==> config.mk <==
export PLATFORM = asap7
export DESIGN_NAME = reaction_timer_core
export DESIGN_NICKNAME = d
export VERILOG_FILES = /design/src/rtl/reaction_timer_core.sv
export SDC_FILE = /design/constraint.sdc
export NUM_CORES = 1
export LEC_CHECK = 0
export BUFFER_PORTS_ARGS = -buffer_cell BUFx2_ASAP7_75t_R
export CORE_MARGIN = 2.5
export CORE_UTILIZATION = 60
export CORNER = BC
export DETAILED_ROUTE_END_ITERATION = 6
export GPL_TIMING_DRIVEN = 0
export PLACE_DENSITY = 0.88
export SETUP_SLACK_MARGIN = 10.0
export SLEW_MARGIN = 0
export SYNTH_ARGS = -nofsm -noshare
export SYNTH_HDL_FRONTEND = slang
export SYNTH_SLANG_ARGS = --single-unit
export TNS_END_PERCENT = 1
==> constraint.sdc <==
# times in ps, capacitances in fF
create_clock -name clk -period 540 [get_ports clk]
set_input_delay 81 -clock clk [delete_from_list [all_inputs] [get_ports clk]]
set_output_delay 81 -clock clk [all_outputs]
set_load 1 [all_outputs]
==> src/rtl/reaction_timer_core.sv <==
// Reaction timer core: after a start press, waits a pseudo-random delay,
// lights the stimulus LED and counts elapsed milliseconds in BCD (s.sss)
// until the reaction press. Flags false starts and counter overflow.
module reaction_timer_core #(
    parameter int TICK_DIV   = 50000,
    parameter int DELAY_BASE = 1000
) (
    input  logic       clk,
    input  logic       reset_n,
    input  logic       start_btn,
    input  logic       react_btn,
    output logic [2:0] state,
    output logic       led,
    output logic [3:0] ones,
    output logic [3:0] tenths,
    output logic [3:0] hundreths,
    output logic [3:0] thousandths
);

    // State codes are visible on the state port and decoded downstream.
    localparam logic [2:0] ST_IDLE  = 3'd0;
    localparam logic [2:0] ST_LOAD  = 3'd1;
    localparam logic [2:0] ST_DELAY = 3'd2;
    localparam logic [2:0] ST_COUNT = 3'd3;
    localparam logic [2:0] ST_DONE  = 3'd4;
    localparam logic [2:0] ST_FAULT = 3'd5;

    localparam int          PRESC_W   = (TICK_DIV > 1) ? $clog2(TICK_DIV) : 1;
    localparam logic [15:0] LFSR_SEED = 16'hACE1;
    // x^16 + x^14 + x^13 + x^11 + 1 in right-shifting Galois form.
    localparam logic [15:0] LFSR_TAPS = 16'hB400;

    localparam int BTN_START = 0;
    localparam int BTN_REACT = 1;

    // ------------------------------------------------------------------
    // Button conditioning
    // ------------------------------------------------------------------
    logic [1:0] btn_in;
    logic [1:0] btn_meta_q,  btn_meta_d;
    logic [1:0] btn_sync_q,  btn_sync_d;
    logic [1:0] btn_prev_q,  btn_prev_d;
    logic [1:0] btn_armed_q, btn_armed_d;
    logic [1:0] fill_q,      fill_d;
    logic [1:0] btn_edge;
    logic       start_edge;
    logic       react_edge;

    assign btn_in = {react_btn, start_btn};

    // Synchronize both buttons, then detect a rising edge only once armed.
    always_comb begin
        // NOTE: every signal driven here gets a value on every path, so no
        // latch is inferred; later blocks follow the same default-first pattern.
        btn_meta_d  = btn_in;
        btn_sync_d  = btn_meta_q;
        btn_prev_d  = btn_sync_q;
        fill_d      = (fill_q == 2'd2) ? fill_q : fill_q + 2'd1;
        // NOTE: the chain is reset to 0, so a button held through reset
        // would look like a fresh press once it propagates. A button is only
        // armed after the chain has filled with real samples and has shown
        // the button released; an edge is reported only from an armed button.
        btn_armed_d = btn_armed_q | ({2{fill_q == 2'd2}} & ~btn_sync_q);
        btn_edge    = btn_sync_q & ~btn_prev_q & btn_armed_q;
    end

    assign start_edge = btn_edge[BTN_START];
    assign react_edge = btn_edge[BTN_REACT];

    // NOTE: two flops in series give a metastable first stage a full cycle
    // to settle before anything downstream uses the button level.
    // Button synchronizer, edge history and arming flops.
    always_ff @(posedge clk or negedge reset_n) begin
        if (!reset_n) begin
            btn_meta_q  <= '0;
            btn_sync_q  <= '0;
            btn_prev_q  <= '0;
            btn_armed_q <= '0;
            fill_q      <= '0;
        end else begin
            // NOTE: non-blocking assignments make every flop sample the
            // pre-edge values, which is what turns this into a shift chain.
            btn_meta_q  <= btn_meta_d;
            btn_sync_q  <= btn_sync_d;
            btn_prev_q  <= btn_prev_d;
            btn_armed_q <= btn_armed_d;
            fill_q      <= fill_d;
        end
    end

    // ------------------------------------------------------------------
    // Free-running pseudo-random source
    // ------------------------------------------------------------------
    logic [15:0] lfsr_q, lfsr_d;

    // Advance the Galois LFSR one step every cycle.
    always_comb begin
        lfsr_d = {1'b0, lfsr_q[15:1]} ^ (lfsr_q[0] ? LFSR_TAPS : 16'h0000);
    end

    // LFSR register.
    always_ff @(posedge clk or negedge reset_n) begin
        if (!reset_n) begin
            lfsr_q <= LFSR_SEED;
        end else begin
            lfsr_q <= lfsr_d;
        end
    end

    // ------------------------------------------------------------------
    // Millisecond prescaler
    // ------------------------------------------------------------------
    logic [PRESC_W-1:0] presc_q, presc_d;
    logic               tick;
    logic               presc_clr;

    // Count 0..TICK_DIV-1, tick on the last count; the FSM can restart it.
    always_comb begin
        tick    = (presc_q == PRESC_W'(TICK_DIV - 1));
        presc_d = tick ? '0 : presc_q + PRESC_W'(1);
        if (presc_clr) begin
            presc_d = '0;
        end
    end

    // Prescaler register.
    always_ff @(posedge clk or negedge reset_n) begin
        if (!reset_n) begin
            presc_q <= '0;
        end else begin
            presc_q <= presc_d;
        end
    end

    // ------------------------------------------------------------------
    // BCD elapsed-time counter helpers
    // ------------------------------------------------------------------
    // Digit 0 is thousandths (least significant), digit 3 is ones.
    logic [3:0][3:0] digits_q, digits_d;
    logic [3:0][3:0] digits_inc;
    logic            digits_full;

    // Ripple a +1 through the four BCD digits; detect 9.999 s.
    always_comb begin
        logic carry;
        carry      = 1'b1;
        digits_inc = digits_q;
        for (int i = 0; i < 4; i++) begin
            if (carry) begin
                if (digits_q[i] == 4'd9) begin
                    digits_inc[i] = 4'd0;
                end else begin
                    digits_inc[i] = digits_q[i] + 4'd1;
                    carry         = 1'b0;
                end
            end
        end
        digits_full = (digits_q == {4{4'd9}});
    end

    // ------------------------------------------------------------------
    // Control FSM
    // ------------------------------------------------------------------
    logic [2:0]  state_q, state_d;
    logic        led_q,   led_d;
    logic [10:0] delay_q, delay_d;
    logic [10:0] delay_load;

    assign delay_load = 11'(DELAY_BASE) + 11'(lfsr_q[9:0]);

    // Next state, digit and delay-counter decisions.
    always_comb begin
        state_d   = state_q;
        digits_d  = digits_q;
        delay_d   = delay_q;
        presc_clr = 1'b0;

        case (state_q)
            ST_IDLE, ST_DONE, ST_FAULT: begin
                // Reaction presses are meaningless while waiting for a start.
                if (start_edge) begin
                    state_d   = ST_LOAD;
                    digits_d  = '0;
                    delay_d   = delay_load;
                    presc_clr = 1'b1;
                end
            end

            ST_LOAD: begin
                state_d   = ST_DELAY;
                presc_clr = 1'b1;
            end

            ST_DELAY: begin
                if (react_edge) begin
                    // Pressed before the LED lit: false start.
                    state_d  = ST_FAULT;
                    digits_d = '0;
                end else if (tick) begin
                    if (delay_q <= 11'd1) begin
                        state_d   = ST_COUNT;
                        delay_d   = '0;
                        presc_clr = 1'b1;
                    end else begin
                        delay_d = delay_q - 11'd1;
                    end
                end
            end

            ST_COUNT: begin
                // A reaction in the same cycle as a tick wins: the time shown
                // is the last whole millisecond before the press.
                if (react_edge) begin
                    state_d = ST_DONE;
                end else if (tick) begin
                    if (digits_full) begin
                        state_d = ST_FAULT;
                    end else begin
                        digits_d = digits_inc;
                    end
                end
            end

            default: begin
                state_d = ST_IDLE;
            end
        endcase

        led_d = (state_d == ST_COUNT);
    end

    // FSM, LED, digit and delay-counter registers.
    always_ff @(posedge clk or negedge reset_n) begin
        if (!reset_n) begin
            state_q  <= ST_IDLE;
            led_q    <= 1'b0;
            digits_q <= '0;
            delay_q  <= '0;
        end else begin
            state_q  <= state_d;
            led_q    <= led_d;
            digits_q <= digits_d;
            delay_q  <= delay_d;
        end
    end

    assign state       = state_q;
    assign led         = led_q;
    assign ones        = digits_q[3];
    assign tenths      = digits_q[2];
    assign hundreths   = digits_q[1];
    assign thousandths = digits_q[0];

endmodule

==> asap7_excerpts/config.mk <==
# Excerpt of asap7/config.mk
# A value set with ?= is a default, which the design's own settings replace.
export DONT_USE_CELLS          = *x1p*_ASAP7* *xp*_ASAP7*
export DONT_USE_CELLS          += SDF* ICG*
export IO_PLACER_H             ?= M4
export IO_PLACER_V             ?= M5
export PLACE_DENSITY ?= 0.60
export MIN_ROUTING_LAYER       ?= M2
export MIN_CLK_ROUTING_LAYER   ?= M4
export MAX_ROUTING_LAYER       ?= M7
==> asap7_excerpts/tech.lef <==
# Excerpt of asap7/lef/asap7_tech_1x_201209.lef
LAYER M2
  TYPE ROUTING ;
  DIRECTION HORIZONTAL ;
  WIDTH 0.018 ;
  PITCH 0.045 0.036 ;
END M2
LAYER M3
  TYPE ROUTING ;
  DIRECTION VERTICAL ;
  PITCH 0.036 ;
  WIDTH 0.018 ;
END M3
LAYER M4
  TYPE ROUTING ;
  DIRECTION HORIZONTAL ;
  PITCH 0.048 ;
  WIDTH 0.024 ;
END M4
LAYER M5
  TYPE ROUTING ;
  DIRECTION VERTICAL ;
  PITCH 0.048 ;
  WIDTH 0.024 ;
END M5
LAYER M6
  TYPE ROUTING ;
  DIRECTION HORIZONTAL ;
  PITCH 0.064 ;
  WIDTH 0.032 ;
END M6
LAYER M7
  TYPE ROUTING ;
  DIRECTION VERTICAL ;
  PITCH 0.064 ;
  WIDTH 0.032 ;
  TYPE ROUTING ;
  DIRECTION VERTICAL ;
END M7
# Excerpt of asap7/lef/asap7sc7p5t_28_R_1x_220121a.lef
SITE asap7sc7p5t
  CLASS CORE ;
  SIZE 0.054 BY 0.270 ;
END asap7sc7p5t
==> asap7_excerpts/setRC.tcl <==
# Excerpt of asap7/setRC.tcl
# kohm/um and fF/um, for estimates until the routed wires are extracted.
set_layer_rc -layer M2 -resistance 4.62311E-02 -capacitance 1.84542E-01
set_layer_rc -layer M3 -resistance 3.63251E-02 -capacitance 1.53955E-01
set_layer_rc -layer M4 -resistance 2.03083E-02 -capacitance 1.89434E-01
set_layer_rc -layer M5 -resistance 1.93005E-02 -capacitance 1.71593E-01
set_layer_rc -layer M6 -resistance 1.18619E-02 -capacitance 1.76146E-01
set_layer_rc -layer M7 -resistance 1.25311E-02 -capacitance 1.47030E-01
set_wire_rc -signal -resistance 3.23151E-02 -capacitance 1.73323E-01
set_wire_rc -clock -resistance 5.13971E-02 -capacitance 1.44549E-01
==> asap7_excerpts/cells.lib <==
/* An excerpt, not the whole library; the values are those that the flow read. Cells: for some kinds
   of gate, the type with the most instances after synthesis (run 1). It also covers part of the
   worst setup path after layout (run 1). Some of that path's arcs have their delay table, in full.
   The other tables are samples, cut to their first index points. Units and nominal conditions, the
   same in each file, are given once. Everything else is left out. */
/* asap7/lib/NLDM/asap7sc7p5t_AO_RVT_FF_nldm_211120.lib.gz */
library (asap7sc7p5t_AO_RVT_FF_nldm_211120) {
  delay_model : table_lookup;
  capacitive_load_unit (1,ff);
  leakage_power_unit : "1pW";
  time_unit : "1ps";
  voltage_unit : "1V";
  input_threshold_pct_fall : 50;
  input_threshold_pct_rise : 50;
  nom_temperature : 0;
  nom_voltage : 0.77;
  output_threshold_pct_fall : 50;
  output_threshold_pct_rise : 50;
  slew_lower_threshold_pct_fall : 10;
  slew_lower_threshold_pct_rise : 10;
  slew_upper_threshold_pct_fall : 90;
  slew_upper_threshold_pct_rise : 90;
  operating_conditions (PVT_0P77V_0C) {
    process : 1;
    temperature : 0;
    voltage : 0.77;
  }
  cell (AO21x1_ASAP7_75t_R) {
    area : 0.08748;
    leakage_power () {
      value : 82.0151;
    }
    pin (Y) {
      direction : output;
      function : "(A1 * A2) + (B)";
    }
    pin (A1) {
      direction : input;
      capacitance : 0.620008;
    }
    pin (A2) {
      direction : input;
      capacitance : 0.634173;
    }
    pin (B) {
      direction : input;
      capacitance : 0.634463;
    }
  }
}
/* asap7/lib/NLDM/asap7sc7p5t_INVBUF_RVT_FF_nldm_220122.lib.gz */
library (asap7sc7p5t_INVBUF_RVT_FF_nldm_211120) {
  cell (INVx1_ASAP7_75t_R) {
    area : 0.04374;
    leakage_power () {
      value : 32.6162;
    }
    pin (Y) {
      direction : output;
      function : "!A";
    }
    pin (A) {
      direction : input;
      capacitance : 0.683716;
    }
  }
}
/* asap7/lib/NLDM/asap7sc7p5t_SIMPLE_RVT_FF_nldm_211120.lib.gz */
library (asap7sc7p5t_SIMPLE_RVT_FF_nldm_250407) {
  lu_table_template (delay_template_7x7) {
    variable_1 : input_net_transition;
    variable_2 : total_output_net_capacitance;
  }
  power_lut_template (power_template_7x7) {
    variable_1 : input_transition_time;
    variable_2 : total_output_net_capacitance;
  }
  cell (AND2x2_ASAP7_75t_R) {
    area : 0.08748;
    pin (Y) {
      direction : output;
      function : "(A * B)";
      timing () {
        related_pin : "B";
        timing_sense : positive_unate;
        timing_type : combinational;
        cell_rise (delay_template_7x7) {
          index_1 ("5, 10, 20, 40, 80, 160, 320");
          index_2 ("1.44, 2.88, 5.76, 11.52, 23.04, 46.08, 92.16");
          values ( \
            "14.5526, 17.064, 21.3821, 29.3052, 44.6323, 75.0805, 135.871", \
            "16.0074, 18.5079, 22.8394, 30.7643, 46.0984, 76.553, 137.348", \
            "18.674, 21.1732, 25.5252, 33.439, 48.7714, 79.2408, 140.036", \
            "22.2, 24.7497, 29.1523, 37.1895, 52.5519, 83.0027, 143.811", \
            "26.787, 29.3834, 33.8191, 41.8233, 57.2419, 87.7866, 148.593", \
            "32.2677, 35.0826, 39.6322, 47.6557, 62.9111, 93.4601, 154.605", \
            "38.3376, 41.5458, 46.4652, 54.6509, 69.957, 100.328, 161.188" \
          );
        }
      }
    }
    pin (A) {
      direction : input;
      capacitance : 0.565527;
    }
    pin (B) {
      direction : input;
      capacitance : 0.577011;
    }
  }
  cell (AND3x1_ASAP7_75t_R) {
    area : 0.08748;
    cell_leakage_power : 64.4823;
    leakage_power () {
      value : 64.4823;
    }
    pin (Y) {
      direction : output;
      function : "(A * B * C)";
      internal_power () {
        related_pin : "C";
        rise_power (power_template_7x7) {
          index_1 ("5, 10, 20");
          index_2 ("0.72, 1.44, 2.88");
          values ( \
            "0.362125, 0.371959, 0.383826", \
            "0.351447, 0.361175, 0.373079", \
            "0.34154, 0.347904, 0.358508" \
          );
        }
      }
    }
    pin (A) {
      direction : input;
      capacitance : 0.653322;
    }
    pin (B) {
      direction : input;
      capacitance : 0.612447;
    }
    pin (C) {
      direction : input;
      capacitance : 0.645417;
    }
  }
  cell (OR5x1_ASAP7_75t_R) {
    area : 0.11664;
    pin (Y) {
      direction : output;
      function : "(A) + (B) + (C) + (D) + (E)";
      timing () {
        related_pin : "E";
        timing_sense : positive_unate;
        timing_type : combinational;
        cell_fall (delay_template_7x7) {
          index_1 ("5, 10, 20, 40, 80, 160, 320");
          index_2 ("0.72, 1.44, 2.88, 5.76, 11.52, 23.04, 46.08");
          values ( \
            "31.5083, 34.6834, 39.835, 48.3359, 63.0679, 90.3514, 143.77", \
            "32.3439, 35.5111, 40.6736, 49.1681, 63.9006, 91.1815, 144.6", \
            "33.7983, 36.968, 42.1233, 50.6051, 65.3382, 92.6386, 146.06", \
            "36.176, 39.3605, 44.5211, 53.0345, 67.7755, 95.0875, 148.482", \
            "39.1863, 42.4702, 47.7857, 56.4203, 71.3412, 98.781, 152.188", \
            "43.464, 46.8916, 52.3713, 61.2829, 76.4368, 104.05, 157.606", \
            "50.9656, 54.6716, 60.5459, 69.905, 85.5438, 113.487, 167.243" \
          );
        }
      }
    }
    pin (A) {
      direction : input;
      capacitance : 0.56734;
    }
    pin (B) {
      direction : input;
      capacitance : 0.522478;
    }
    pin (C) {
      direction : input;
      capacitance : 0.520474;
    }
    pin (D) {
      direction : input;
      capacitance : 0.52088;
    }
    pin (E) {
      direction : input;
      capacitance : 0.561649;
    }
  }
}
/* asap7/lib/NLDM/asap7sc7p5t_SEQ_RVT_FF_nldm_220123.lib */
library (asap7sc7p5t_SEQ_RVT_FF_nldm_220123) {
  lu_table_template (delay_template_7x7) {
    variable_1 : input_net_transition;
    variable_2 : total_output_net_capacitance;
  }
  power_lut_template (passive_power_template_7x1) {
    variable_1 : input_transition_time;
  }
  cell (DFFASRHQNx1_ASAP7_75t_R) {
    area : 0.37908;
    leakage_power () {
      value : 190.671;
    }
    pin (QN) {
      direction : output;
      function : "IQN";
      timing () {
        related_pin : "CLK";
        timing_sense : non_unate;
        timing_type : rising_edge;
        cell_fall (delay_template_7x7) {
          index_1 ("5, 10, 20, 40, 80, 160, 320");
          index_2 ("0.72, 1.44, 2.88, 5.76, 11.52, 23.04, 46.08");
          values ( \
            "36.5224, 40.4407, 46.7566, 56.3899, 71.9257, 99.6584, 153.253", \
            "38.0546, 41.9779, 48.2945, 57.9249, 73.4601, 101.169, 154.744", \
            "40.8568, 44.7739, 51.0991, 60.73, 76.2625, 103.966, 157.508", \
            "45.0069, 48.9207, 55.2367, 64.8754, 80.4174, 108.155, 161.747", \
            "50.5199, 54.4289, 60.7485, 70.3828, 85.9414, 113.695, 167.257", \
            "57.7569, 61.6462, 67.9493, 77.5765, 93.1119, 120.851, 174.49", \
            "66.8251, 70.6945, 76.9778, 86.5942, 102.135, 129.85, 183.41" \
          );
        }
      }
    }
    pin (CLK) {
      direction : input;
      capacitance : 0.503152;
      internal_power () {
        when : "(!D * !RESETN * !SETN * !QN)";
        rise_power (passive_power_template_7x1) {
          index_1 ("5, 10");
          values ( \
            "0.3345, 0.32966" \
          );
        }
      }
    }
    pin (D) {
      direction : input;
      capacitance : 0.623429;
    }
    pin (RESETN) {
      direction : input;
      capacitance : 0.802909;
    }
    pin (SETN) {
      direction : input;
      capacitance : 1.16446;
    }
    ff (IQN,IQNN) {
      clear : "!SETN";
      clocked_on : "CLK";
      next_state : "!D";
      preset : "!RESETN";
    }
  }
}
Use of the excerpt's cells after synthesis (run 1).
Instances and area: DFFASRHQNx1 (count 73, area 27.673 µm²); INVx1 (count 49, area 2.143 µm²); AND3x1 (count 34, area 2.974 µm²); AO21x1 (count 29, area 2.537 µm²); AND2x2 (count 20, area 1.750 µm²); OR5x1 (count 2, area 0.233 µm²); other types (32) (count 173, area 19.318 µm²); all cells (count 380, area 56.629 µm²).

Slew, load and delay along the final worst setup path (run 1). Loads are pin plus wire capacitance. Wire resistance can move a delay away from a plain table lookup.

Path kind: flip-flop to flip-flop. Launch clock arrival: 47.6 ps.

Arc by arc: DFFASRHQNx1 (pins CLK -> QN, edge in and out rise -> fall, input wire delay 0.0 ps, slew at the input 29.1 ps, output load 4.63 fF, cell delay 58.6 ps, output arrival 106.2 ps); OR5x1 (pins A -> Y, edge in and out fall -> fall, input wire delay 0.4 ps, slew at the input 37.5 ps, output load 4.63 fF, cell delay 45.9 ps, output arrival 152.5 ps); OR5x1 (pins E -> Y, edge in and out fall -> fall, input wire delay 0.6 ps, slew at the input 33.3 ps, output load 4.12 fF, cell delay 47.2 ps, output arrival 200.3 ps); OR4x2 (pins D -> Y, edge in and out fall -> fall, input wire delay 0.4 ps, slew at the input 30.3 ps, output load 3.94 fF, cell delay 40.3 ps, output arrival 241.0 ps); OR3x2 (pins C -> Y, edge in and out fall -> fall, input wire delay 0.4 ps, slew at the input 19.5 ps, output load 1.93 fF, cell delay 27.9 ps, output arrival 269.3 ps); XOR2x2 (pins B -> Y, edge in and out fall -> rise, input wire delay 0.1 ps, slew at the input 11.9 ps, output load 0.76 fF, cell delay 24.7 ps, output arrival 294.1 ps); AND2x2 (pins B -> Y, edge in and out rise -> rise, input wire delay 0.1 ps, slew at the input 7.0 ps, output load 0.72 fF, cell delay 13.9 ps, output arrival 308.0 ps).

Arrival: 308.1 ps. Data required time: 576.5 ps. Path slack: 268.4 ps.

==> metrics.csv, run 1 <==
stage,metric,value,unit
place,place_hpwl,738,µm
outcome,outcome,"complete, no violations",
cts,numCtsBuffers,9,
timing,fin_tns_setup,0,ps
cts,hold_buffers,0,
setup_path,worstReg2RegEnd,presc_q[15]$_DFF_PN0_,
setup_path,crit_family,simple AND/OR/NAND/NOR gates,
setup_path,cp.depth,6,
power_and_ir_drop,p_leak,0.0308,µW
cts,clockBufferDepth,2,
floorplanning,die-area,217,µm²
setup_path,reg2reg_slack,268,ps
grt,grt_overflow,0,
place,numPortBuffers,23,
yosys,yosys-top-cells-count,"DFFASRHQNx1 (73), INVx1 (49), AND3x1 (34), AO21x1 (29)",
detailed_routing,m2_length,365,µm
final_layout,area.sequential,27.7,µm²
detailed_routing,dr_wl_m4,104,µm
power_and_ir_drop,peakVddDrop,2480,µV
setup_path,cpMaxStageDelayCell,DFFASRHQNx1,
setup_path,startpoint_type,flip-flop,
timing,fin_crit,272,ps
cts,cts.repair.resized,0,
timing,setup_viol,0,
floorplanning,coreArea,91.3,µm²
final_layout,fin_nets,490,
flow_run,cap_violations,0,
final_layout,n_antenna_cell,0,
setup_path,path_max_fanout,5,
yosys,yosys_warnings,1,
setup_path,path_cells,OR5x1 > OR5x1 > OR4x2 > OR3x2 > XOR2x2 > AND2x2,
cts,clk_pin_slew,29,ps
detailed_routing,antenna_left,0,
final_layout,utilization,0.713,
timing,postLayoutSetupSlackWorst,268,ps
detailed_routing,wl_m3,521,µm
timing,worstMarginPinSlew,260,ps
final_layout,drive_above_1_share,0.257,
detailed_routing,wire_per_inst,1.79,µm
floorplanning,ios,24,
cts,htreeDepth,3,
timing,rsz0062_at_grt,false,
setup_path,crit_end,presc_q[15]$_DFF_PN0_,
setup_path,worstPathArrival,308,ps
grt,track_usage,0.0577,
cts,worst_skew_pair.late_latency,49,ps
cts,cts.sinks,73,
yosys,synth_top_cell_by_area,DFFASRHQNx1,
grt,grt_first_pass_wirelength,1.67,mm
detailed_routing,via_per_inst,6.96,
power_and_ir_drop,finalPower,587,µW
timing,slew_violations,0,
cts,cts_setup_buffers,0,
timing,min_period_over_period,0.503,
yosys,syn-instance-count,380,
place,placed_area,63.5,µm²
floorplanning,initial_utilization,0.620,
floorplanning,die_h,14.7,µm
final_layout,multi_input_area,25.7,µm²
detailed_routing,drc,0,
grt,grt_max_degree,74,
detailed_routing,wl,1.00,mm
yosys,yosys.cell_types.count,38,
power_and_ir_drop,powerDensity,9010,nW/µm²
setup_path,required,577,ps
detailed_routing,dr.first_iter.drc_count,88,
yosys,syn-cell-area,56.6,µm²
setup_path,critPathCaptureType,flip-flop,
yosys,avgSynthCellArea,0.149,µm²
setup_path,cp_num_buf_inv,0,
timing,max_freq,3.68,GHz
yosys,yosysMostFrequentCell,DFFASRHQNx1,
yosys,yosysSeqAreaShare,0.489,
yosys,ys.flop_type,DFFASRHQNx1,
cts,cts-root-buf,BUFx2,
floorplanning,rows,35,
setup_path,slowest_delay,59,ps
place,dp_slack,274,ps
worst_hold_path,hp-class,in2reg,
detailed_routing,firstDrtPassIters,3,
grt,grt_pass1_vias,3523,
setup_path,cpMostUsedCell,OR5x1,
place,gp_congestion,0.565,
final_layout,fill_cells,481,
yosys,synthArstFlopShare,1.00,
setup_path,critPathLaunch,presc_q[0]$_DFF_PN0_,
final_layout,fin_area,65.1,µm²
final_layout,syn_to_final_growth,15.0,%
setup_path,reg2reg_depth,6,
timing,slew_headroom,0.188,
timing,hold_viol,0,
detailed_routing,routed.top_layer,M5,
yosys,yosysTopAreaCellShare,0.489,
yosys,synth-seq-cells,73,
cts,cts_tree,built,
timing,clock_skew,5.39,ps
setup_path,crit-reg2reg-launch,presc_q[0]$_DFF_PN0_,
yosys,synth_area_leaders,"DFFASRHQNx1 (49%), AND3x1 (5.3%), AO21x1 (4.5%)",
setup_path,critPathKind,reg2reg,
detailed_routing,vias,3906,
floorplanning,die_w,14.7,µm
==> cell families after synthesis <==
family,after synthesis,synth area share
flops,73,0.489
compound gates,92,0.187
other cells,1,0.000772
xor+xnor,11,0.0312
simple gates,140,0.236
buf+inv,63,0.0561
==> power breakdown <==
| group | leakage, µW | switching (µW) | internal (µW) |
|---|---|---|---|
| clock network | 0.00102 | 82.1 | 40.3 |
| logic | 0.0220 | 146 | 110 |
| registers | 0.00771 | 29.5 | 179 |
| total | 0.0308 | 258 | 329 |
==> cell type report <==
class	instances	share of cell area
buffer	13	0.0150
clock buffer	10	0.0128
clock inverter	6	0.0125
inverter	50	0.0338
multi-input combinational	243	0.395
sequential	73	0.425
tap	70	0.0313
tie	73	0.0490
timing repair buffer	23	0.0257
==> worst min-delay path by stage <==
stage,cells past startpoint,to,startpoint
2_1_floorplan,1,btn_prev_d[0]$_DFF_PN0_,btn_meta_q[0]$_DFF_PN0_
3_3_place_gp,1,btn_prev_d[0]$_DFF_PN0_,btn_meta_q[0]$_DFF_PN0_
3_5_place_dp,1,btn_prev_d[0]$_DFF_PN0_,btn_meta_q[0]$_DFF_PN0_
4_1_cts,1,btn_meta_q[0]$_DFF_PN0_,start_btn
5_1_grt,1,btn_meta_q[1]$_DFF_PN0_,react_btn
6_report,1,btn_meta_q[0]$_DFF_PN0_,start_btn
==> metrics by stage <==
step                      hold WS [ps]  instances
after floorplan                   30.8        452
after global placement            31.0        545
after detailed placement          31.3        545
after CTS                         26.9        561
after global routing              22.9        561
final                             28.0        561
==> cells in the final DEF, fill, tap and decap left out, types with 3 or more instances in the layout <==
| master | Yosys | layout |
|---|---|---|
| AND2x2 | 20 | 20 |
| AND4x1 | 13 | 13 |
| NAND3x1 | 4 | 4 |
| XNOR2x2 | 3 | 3 |
| TIEHIx1 | 1 | 73 |
| OR2x2 | 7 | 7 |
| DFFASRHQNx1 | 73 | 73 |
| OA21x2 | 16 | 16 |
| INVx1 | 49 | 49 |
| NOR2x1 | 9 | 9 |
| AO22x1 | 3 | 3 |
| AO31x2 | 3 | 3 |
| OA211x2 | 7 | 7 |
| AO21x1 | 29 | 29 |
| OR4x1 | 9 | 9 |
| OR3x1 | 9 | 9 |
| NAND2x1 | 20 | 20 |
| AND5x1 | 6 | 6 |
| OR3x4 | 3 | 3 |
| AND3x1 | 34 | 34 |
| INVx5 | 0 | 3 |
| XOR2x2 | 8 | 8 |
| AO32x1 | 7 | 7 |
| AOI21x1 | 5 | 5 |
| OAI21x1 | 12 | 12 |
| BUFx2 | 11 | 43 |
==> per-layer routing <==
layer | track usage | vias up
M1 | - | 1471
M2 | 0.133 | 2164
M3 | 0.116 | 249
M4 | 0.0206 | 22
M5 | 0.0114 | 0
M6 | 0 | 0
M7 | 0 | -
==> state kept, by name, indices dropped and copies added, names as in the netlist, 3 cells and up <==
register	count
presc_q	16
state	3
lfsr_q	16
ones	4
delay_q	11
hundreths	4
thousandths	4
tenths	4
Power figures use the tool's default switching activity.
==> run 2: changes to the inputs <==
clock period = 260 ps   (was 540 ps; I/O delays follow)
==> run 2 against run 1 <==
Total power up 120%. Die area unchanged. Non-clock buffer count up 15. Register-to-register slack worse by 260 ps. Critical path type unchanged. Largest cell class unchanged.
==> metrics.csv, run 2 (synthesis results as in run 1) <==
stage,metric,value,unit,change
final_layout,top_regs,"lfsr_q x16, presc_q x16, delay_q x11",,
timing,fin_crit,251,ps,-20.3 ps
power_and_ir_drop,p_leak,0.0327,µW,+6.2%
detailed_routing,antenna_left,0,,unchanged
power_and_ir_drop,p_int,751,µW,+130%
grt,track_usage,0.0583,,+0.000606
final_layout,fin_area,66.8,µm²,+2.6%
timing,slew_violations,0,,unchanged
outcome,outcome,"complete, no violations",,
timing,min_period_over_period,0.966,,+0.464
flow_run,cap_violations,0,,unchanged
power_and_ir_drop,p_clk_frac,0.217,,+0.008
final_layout,area.sequential,27.7,µm²,unchanged
grt,grt_pass1_vias,3670,,+4.2%
detailed_routing,wire_per_inst,1.83,µm,+2.3%
cts,clk_pin_slew,30,ps,about the same
detailed_routing,vias,4064,,+4.0%
power_and_ir_drop,switching_share,0.417,,-0.0215
worst_hold_path,hp-class,in2reg,,
cts,numCtsBuffers,9,,unchanged
final_layout,fill_cells,455,,-5.4%
grt,grt_first_pass_wirelength,1.68,mm,+0.42%
timing,hold_viol,0,,unchanged
setup_path,startpoint_type,flip-flop,,
setup_path,critPathCaptureType,flip-flop,,
setup_path,crit_family,simple AND/OR/NAND/NOR gates,,
floorplanning,ios,24,,unchanged
place,gp_congestion,0.571,,+1.1%
power_and_ir_drop,peakVddDrop,5600,µV,+130%
setup_path,slowest_delay,51,ps,-8 ps
grt,grt_max_degree,74,,unchanged
timing,slew_headroom,0.170,,-0.0188
floorplanning,initial_utilization,0.620,,unchanged
power_and_ir_drop,powerDensity,19300,nW/µm²,+110%
cts,cts-root-buf,BUFx2,,
floorplanning,die-area,217,µm²,unchanged
place,numPortBuffers,23,,unchanged
final_layout,syn_to_final_growth,18.0,%,
power_and_ir_drop,power_frac_seq,0.331,,-0.025
setup_path,worstPathArrival,286,ps,-22 ps
place,place_hpwl,745,µm,+1.0%
timing,rsz0062_at_grt,true,,
cts,htreeDepth,3,,unchanged
setup_path,cpMostUsedCell,OR5x1,,
setup_path,cpMaxStageDelayCell,DFFASRHQNx1,,
setup_path,cp_num_buf_inv,0,,unchanged
final_layout,n_antenna_cell,0,,unchanged
floorplanning,rows,35,,unchanged
floorplanning,die_h,14.7,µm,unchanged
final_layout,stdcell_count,576,,+2.7%
timing,max_freq,3.98,GHz,+8.1%
setup_path,required,294,ps,-282 ps
power_and_ir_drop,p_comb_frac,0.452,,+0.016
setup_path,path_max_fanout,4,,-1
timing,setup_viol,0,,unchanged
setup_path,reg2reg_slack,9,ps,-260 ps
timing,worstMarginPinSlew,266,ps,+6.02 ps
cts,clockBufferDepth,2,,unchanged
detailed_routing,wl,1.06,mm,+5.1%
place,placed_cells,545,,unchanged
setup_path,critPathKind,reg2reg,,
floorplanning,die_w,14.7,µm,unchanged
timing,postLayoutSetupSlackWorst,8.72,ps,-260 ps
final_layout,final_cell_mix,"DFFASRHQNx1 (73), TIEHIx1 (73), INVx1 (49), BUFx2 (44), AND3x1 (34)",,
final_layout,fin_nets,505,,+3.1%
power_and_ir_drop,finalPower,1290,µW,+120%
power_and_ir_drop,p_sw,538,µW,+110%
cts,worst_skew_pair.late_latency,48,ps,-2 ps
place,dp_slack,-6.39,ps,-281 ps
cts,cts.sinks,73,,unchanged
floorplanning,coreArea,91.3,µm²,unchanged
setup_path,path_cells,OR5x1 > OR5x1 > OR4x2 > OR3x2 > XOR2x2 > AND2x2,,
cts,cts_tree,built,,
final_layout,drive_above_1_share,0.283,,+0.0260
grt,grt_overflow,0,,unchanged
timing,clock_skew,4.33,ps,-1.06 ps
final_layout,multi_input_area,25.9,µm²,+0.45%
detailed_routing,dr.first_iter.drc_count,123,,+40%
detailed_routing,drc,0,,unchanged
timing,whs,10.7,ps,-17.4 ps
detailed_routing,via_per_inst,7.06,,+1.3%
detailed_routing,firstDrtPassIters,4,,+1
place,placed_area,63.5,µm²,unchanged
==> run 2: cell types whose count changed in the layout (fill, tap and decap cells not counted), sizes merged <==
cell,delta
INV,-2
BUF,+17
==> run 2: tightest hold or removal path, stage by stage <==
cell and delay, ps:
BUFx2 10, BUFx2 12, BUFx2 12
==> run 2: area by class of cell <==
class / instances / share of cell area
multi-input cells: 243 / 0.387
clock inverters: 4 / 0.00894
repair buffers: 38 / 0.0438
flip-flops and latches: 73 / 0.414
clock buffers: 12 / 0.0185
well taps: 70 / 0.0305
plain buffers: 13 / 0.0166
tie cells: 73 / 0.0478
inverters: 50 / 0.0329
==> run 2: metal layers <==
metal / track usage / wire, µm / vias up
M3: 0.119 / 558 / 308
M5: 0.0165 / 19 / 0
M1: - / - / 1501
M7: 0 / 0 / -
M6: 0 / 0 / 0
M2: 0.128 / 363 / 2228
M4: 0.0206 / 115 / 27
==> run 2: timing repair <==
action / in CTS / in global routing
hold buffers: 4 / 0
setup buffers: 5 / 6
gates cloned: 0 / 0
setup endpoints to repair: 17 / 19
gates resized for setup: 2 / 5
endpoints found under the hold margin: 2 / 0
pin swaps: 1 / 2
==> run 2: path summary, 6_finish.rpt <==
check                                startpoint                 endpoint  depth (start not counted)
max                        presc_q[2]$_DFF_PN0_    presc_q[15]$_DFF_PN0_                          6
min                                   start_btn  btn_meta_q[0]$_DFF_PN0_                          3
max reg2reg                presc_q[2]$_DFF_PN0_    presc_q[15]$_DFF_PN0_                          6
min reg2reg                lfsr_q[10]$_DFF_PN1_      lfsr_q[9]$_DFF_PN0_                          1
max in group asynchronous               reset_n     lfsr_q[11]$_DFF_PN1_                          1
min in group asynchronous               reset_n     lfsr_q[14]$_DFF_PN0_                          1
==> run 2: through the flow <==
step,util,setup TNS (ps)
5_1_grt,0.732,0
3_3_place_gp,0.695,-3.93
2_1_floorplan,-,0
6_report,0.732,0
4_1_cts,0.724,0
3_5_place_dp,0.695,-6.39
==> run 2: power groups by stage <==
stage	combinational, µW	sequential [µW]	clock (µW)
floorplan	451	434	0
global placement	519	441	0
detailed placement	527	441	0
CTS	552	428	284
global route	604	431	297
finish	582	427	280
==> run 3: changes to the inputs <==
CORE_UTILIZATION = 55   (was 60)
PLACE_DENSITY = 0.85   (was 0.88)
RECOVER_POWER = 25   (was not set)
REMOVE_ABC_BUFFERS = 1   (was not set)
clock period = 202 ps   (was 260 ps; I/O delays follow)
==> run 3 against run 2 <==
The flow now finishes with violations (setup timing). Sequential power rose by 35%. Total power grew 31%. Via count unchanged. Largest cell class unchanged. Largest power group unchanged.
==> metrics.csv, run 3 (synthesis results as in run 1) <==
stage,metric,value,unit,change
setup_path,reg2reg_depth,6,,unchanged
final_layout,syn_to_final_growth,18.8,%,
grt,grt_first_pass_wirelength,1.76,mm,+4.9%
grt,grt_pass1_vias,3823,,+4.2%
place,gp_congestion,0.562,,-1.6%
final_layout,final_cell_mix,"DFFASRHQNx1 (73), TIEHIx1 (73), INVx1 (45), BUFx2 (36), AND3x1 (29)",,
floorplanning,ios,24,,unchanged
cts,numCtsBuffers,9,,unchanged
detailed_routing,firstDrtPassIters,4,,unchanged
grt,grt_max_degree,74,,unchanged
worst_hold_path,hp-class,in2reg,,
floorplanning,initial_utilization,0.577,,-0.0430
final_layout,stdcell_count,573,,-0.52%
cts,htreeDepth,3,,unchanged
final_layout,top_regs,"lfsr_q x16, presc_q x16, delay_q x11",,
timing,hold_viol,0,,unchanged
timing,max_freq,4.32,GHz,+8.6%
place,numPortBuffers,23,,unchanged
cts,cts.sinks,73,,unchanged
timing,postLayoutSetupSlackWorst,-29.4,ps,-38.1 ps
detailed_routing,drc,0,,unchanged
detailed_routing,antenna_left,0,,unchanged
floorplanning,coreArea,98.2,µm²,+7.5%
cts,cts_tree,built,,
grt,grt_overflow,0,,unchanged
place,place_hpwl,744,µm,-0.17%
timing,slew_headroom,0.219,,+0.0494
setup_path,critPathCaptureType,flip-flop,,
timing,clock_skew,4.81,ps,+0.476 ps
power_and_ir_drop,powerDensity,25100,nW/µm²,+30%
floorplanning,die_h,15.1,µm,+2.9%
setup_path,critPathKind,reg2reg,,
final_layout,drive_above_1_share,0.313,,+0.0308
floorplanning,die-area,229,µm²,+6.0%
final_layout,fin_nets,502,,-0.59%
setup_path,worstPathArrival,264,ps,-21 ps
cts,clockBufferDepth,2,,unchanged
detailed_routing,via_per_inst,7.09,,+0.52%
outcome,outcome,"finished, violations left",,
timing,setup_viol,33,,+33
flow_run,cap_violations,0,,unchanged
place,placed_cells,534,,-2.0%
power_and_ir_drop,peakVddDrop,7250,µV,+30%
timing,min_period_over_period,1.15,,+0.179
detailed_routing,vias,4064,,unchanged
setup_path,reg2reg_slack,-29,ps,-38 ps
worst_hold_path,min_path_cells,3,,unchanged
detailed_routing,wire_per_inst,1.87,µm,+2.0%
timing,rsz0062_at_grt,true,,
setup_path,startpoint_type,flip-flop,,
detailed_routing,dr.first_iter.drc_count,97,,-21%
floorplanning,rows,36,,+2.9%
cts,cts-root-buf,BUFx2,,
setup_path,path_max_fanout,2,,-2
timing,fin_tns_setup,-412,ps,-412 ps
cts,worst_skew_pair.late_latency,46,ps,about the same
grt,track_usage,0.0569,,-0.00147
timing,slew_violations,0,,unchanged
final_layout,fill_cells,493,,+8.4%
floorplanning,die_w,15.1,µm,+2.9%
final_layout,n_antenna_cell,0,,unchanged
timing,worstMarginPinSlew,250,ps,-15.8 ps
setup_path,required,235,ps,-59 ps
outcome,violations,setup timing,,
cts,clk_pin_slew,26,ps,-4 ps
timing,fin_crit,231,ps,-19.9 ps
power_and_ir_drop,p_leak,0.0336,µW,+2.8%
detailed_routing,wl,1.07,mm,+1.5%
## run 3: changes by cell type in the layout (fill, tap and decap cells not counted), sizes merged
cell / previous run / this run
BUF: 63 / 60
INV: 53 / 51
CKINVDC: 1 / 0
NAND2: 20 / 21
## run 3: where the power goes
| group | leakage, µW | internal (µW) | switching [µW] |
|---|---|---|---|
| Sequential | 0.00771 | 479 | 96.7 |
| Combinational | 0.0247 | 351 | 405 |
| Clock | 0.00122 | 173 | 184 |
## run 3: layout make-up
type	count	area, µm²	area share
Clock buffer	13	1.47	0.0219
Clock inverter	1	0.0875	0.00130
Inverter	50	2.26	0.0336
Multi-Input combinational cell	244	26.7	0.397
Sequential cell	73	27.7	0.411
Tap cell	72	2.10	0.0312
Tie cell	73	3.19	0.0474
Timing Repair Buffer	47	3.78	0.0561
## run 3: worst paths after layout
kind,from,endpoint
setup / recovery,presc_q[2]$_DFF_PN0_,presc_q[15]$_DFF_PN0_
hold / removal,start_btn,btn_meta_q[0]$_DFF_PN0_
setup reg to reg,presc_q[2]$_DFF_PN0_,presc_q[15]$_DFF_PN0_
hold reg to reg,lfsr_q[15]$_DFF_PN1_,lfsr_q[14]$_DFF_PN0_
max in group asynchronous,reset_n,lfsr_q[7]$_DFF_PN1_
min in group asynchronous,reset_n,ones[3]$_DFFE_PN0P_
## run 3: per-layer routing
| metal | GRT usage | up-vias | wire (µm) |
|---|---|---|---|
| M1 | - | 1494 | - |
| M2 | 0.127 | 2222 | 376 |
| M3 | 0.118 | 304 | 557 |
| M4 | 0.0154 | 44 | 112 |
| M5 | 0.0146 | 0 | 25 |
| M6 | 0 | 0 | 0 |
| M7 | 0 | - | 0 |
## run 3: repair_timing
item / CTS / global route
hold buffers: 4 / 0
gates cloned: 1 / 0
gates resized for setup: 23 / 3
pin swaps: 30 / 9
setup buffers: 19 / 1
endpoints found under the setup margin: 40 / 42
endpoints found under the hold margin: 2 / 0
## run 3: worst max-delay path, stage by stage, from the launching register on
cell and delay (ps):
DFFASRHQNx1 47, OR5x1 38, OR5x1 37, OR4x2 33, OR3x2 26, XOR2x2 24
AND2x2 14
## run 3: stage by stage
step / setup slack [ps] / area, µm² / power, µW / hold slack, ps / utilization
floorplan: -54.5 / 58.8 / 1110 / 4.51 / -
global placement: -61.7 / 62.6 / 1200 / 31.2 / 0.638
detailed placement: -66.3 / 62.6 / 1220 / 31.3 / 0.638
CTS: -28.5 / 67.1 / 1670 / 2.92 / 0.683
global route: -32.1 / 67.3 / 1740 / 1.33 / 0.686
finish: -29.4 / 67.3 / 1690 / 3.68 / 0.686
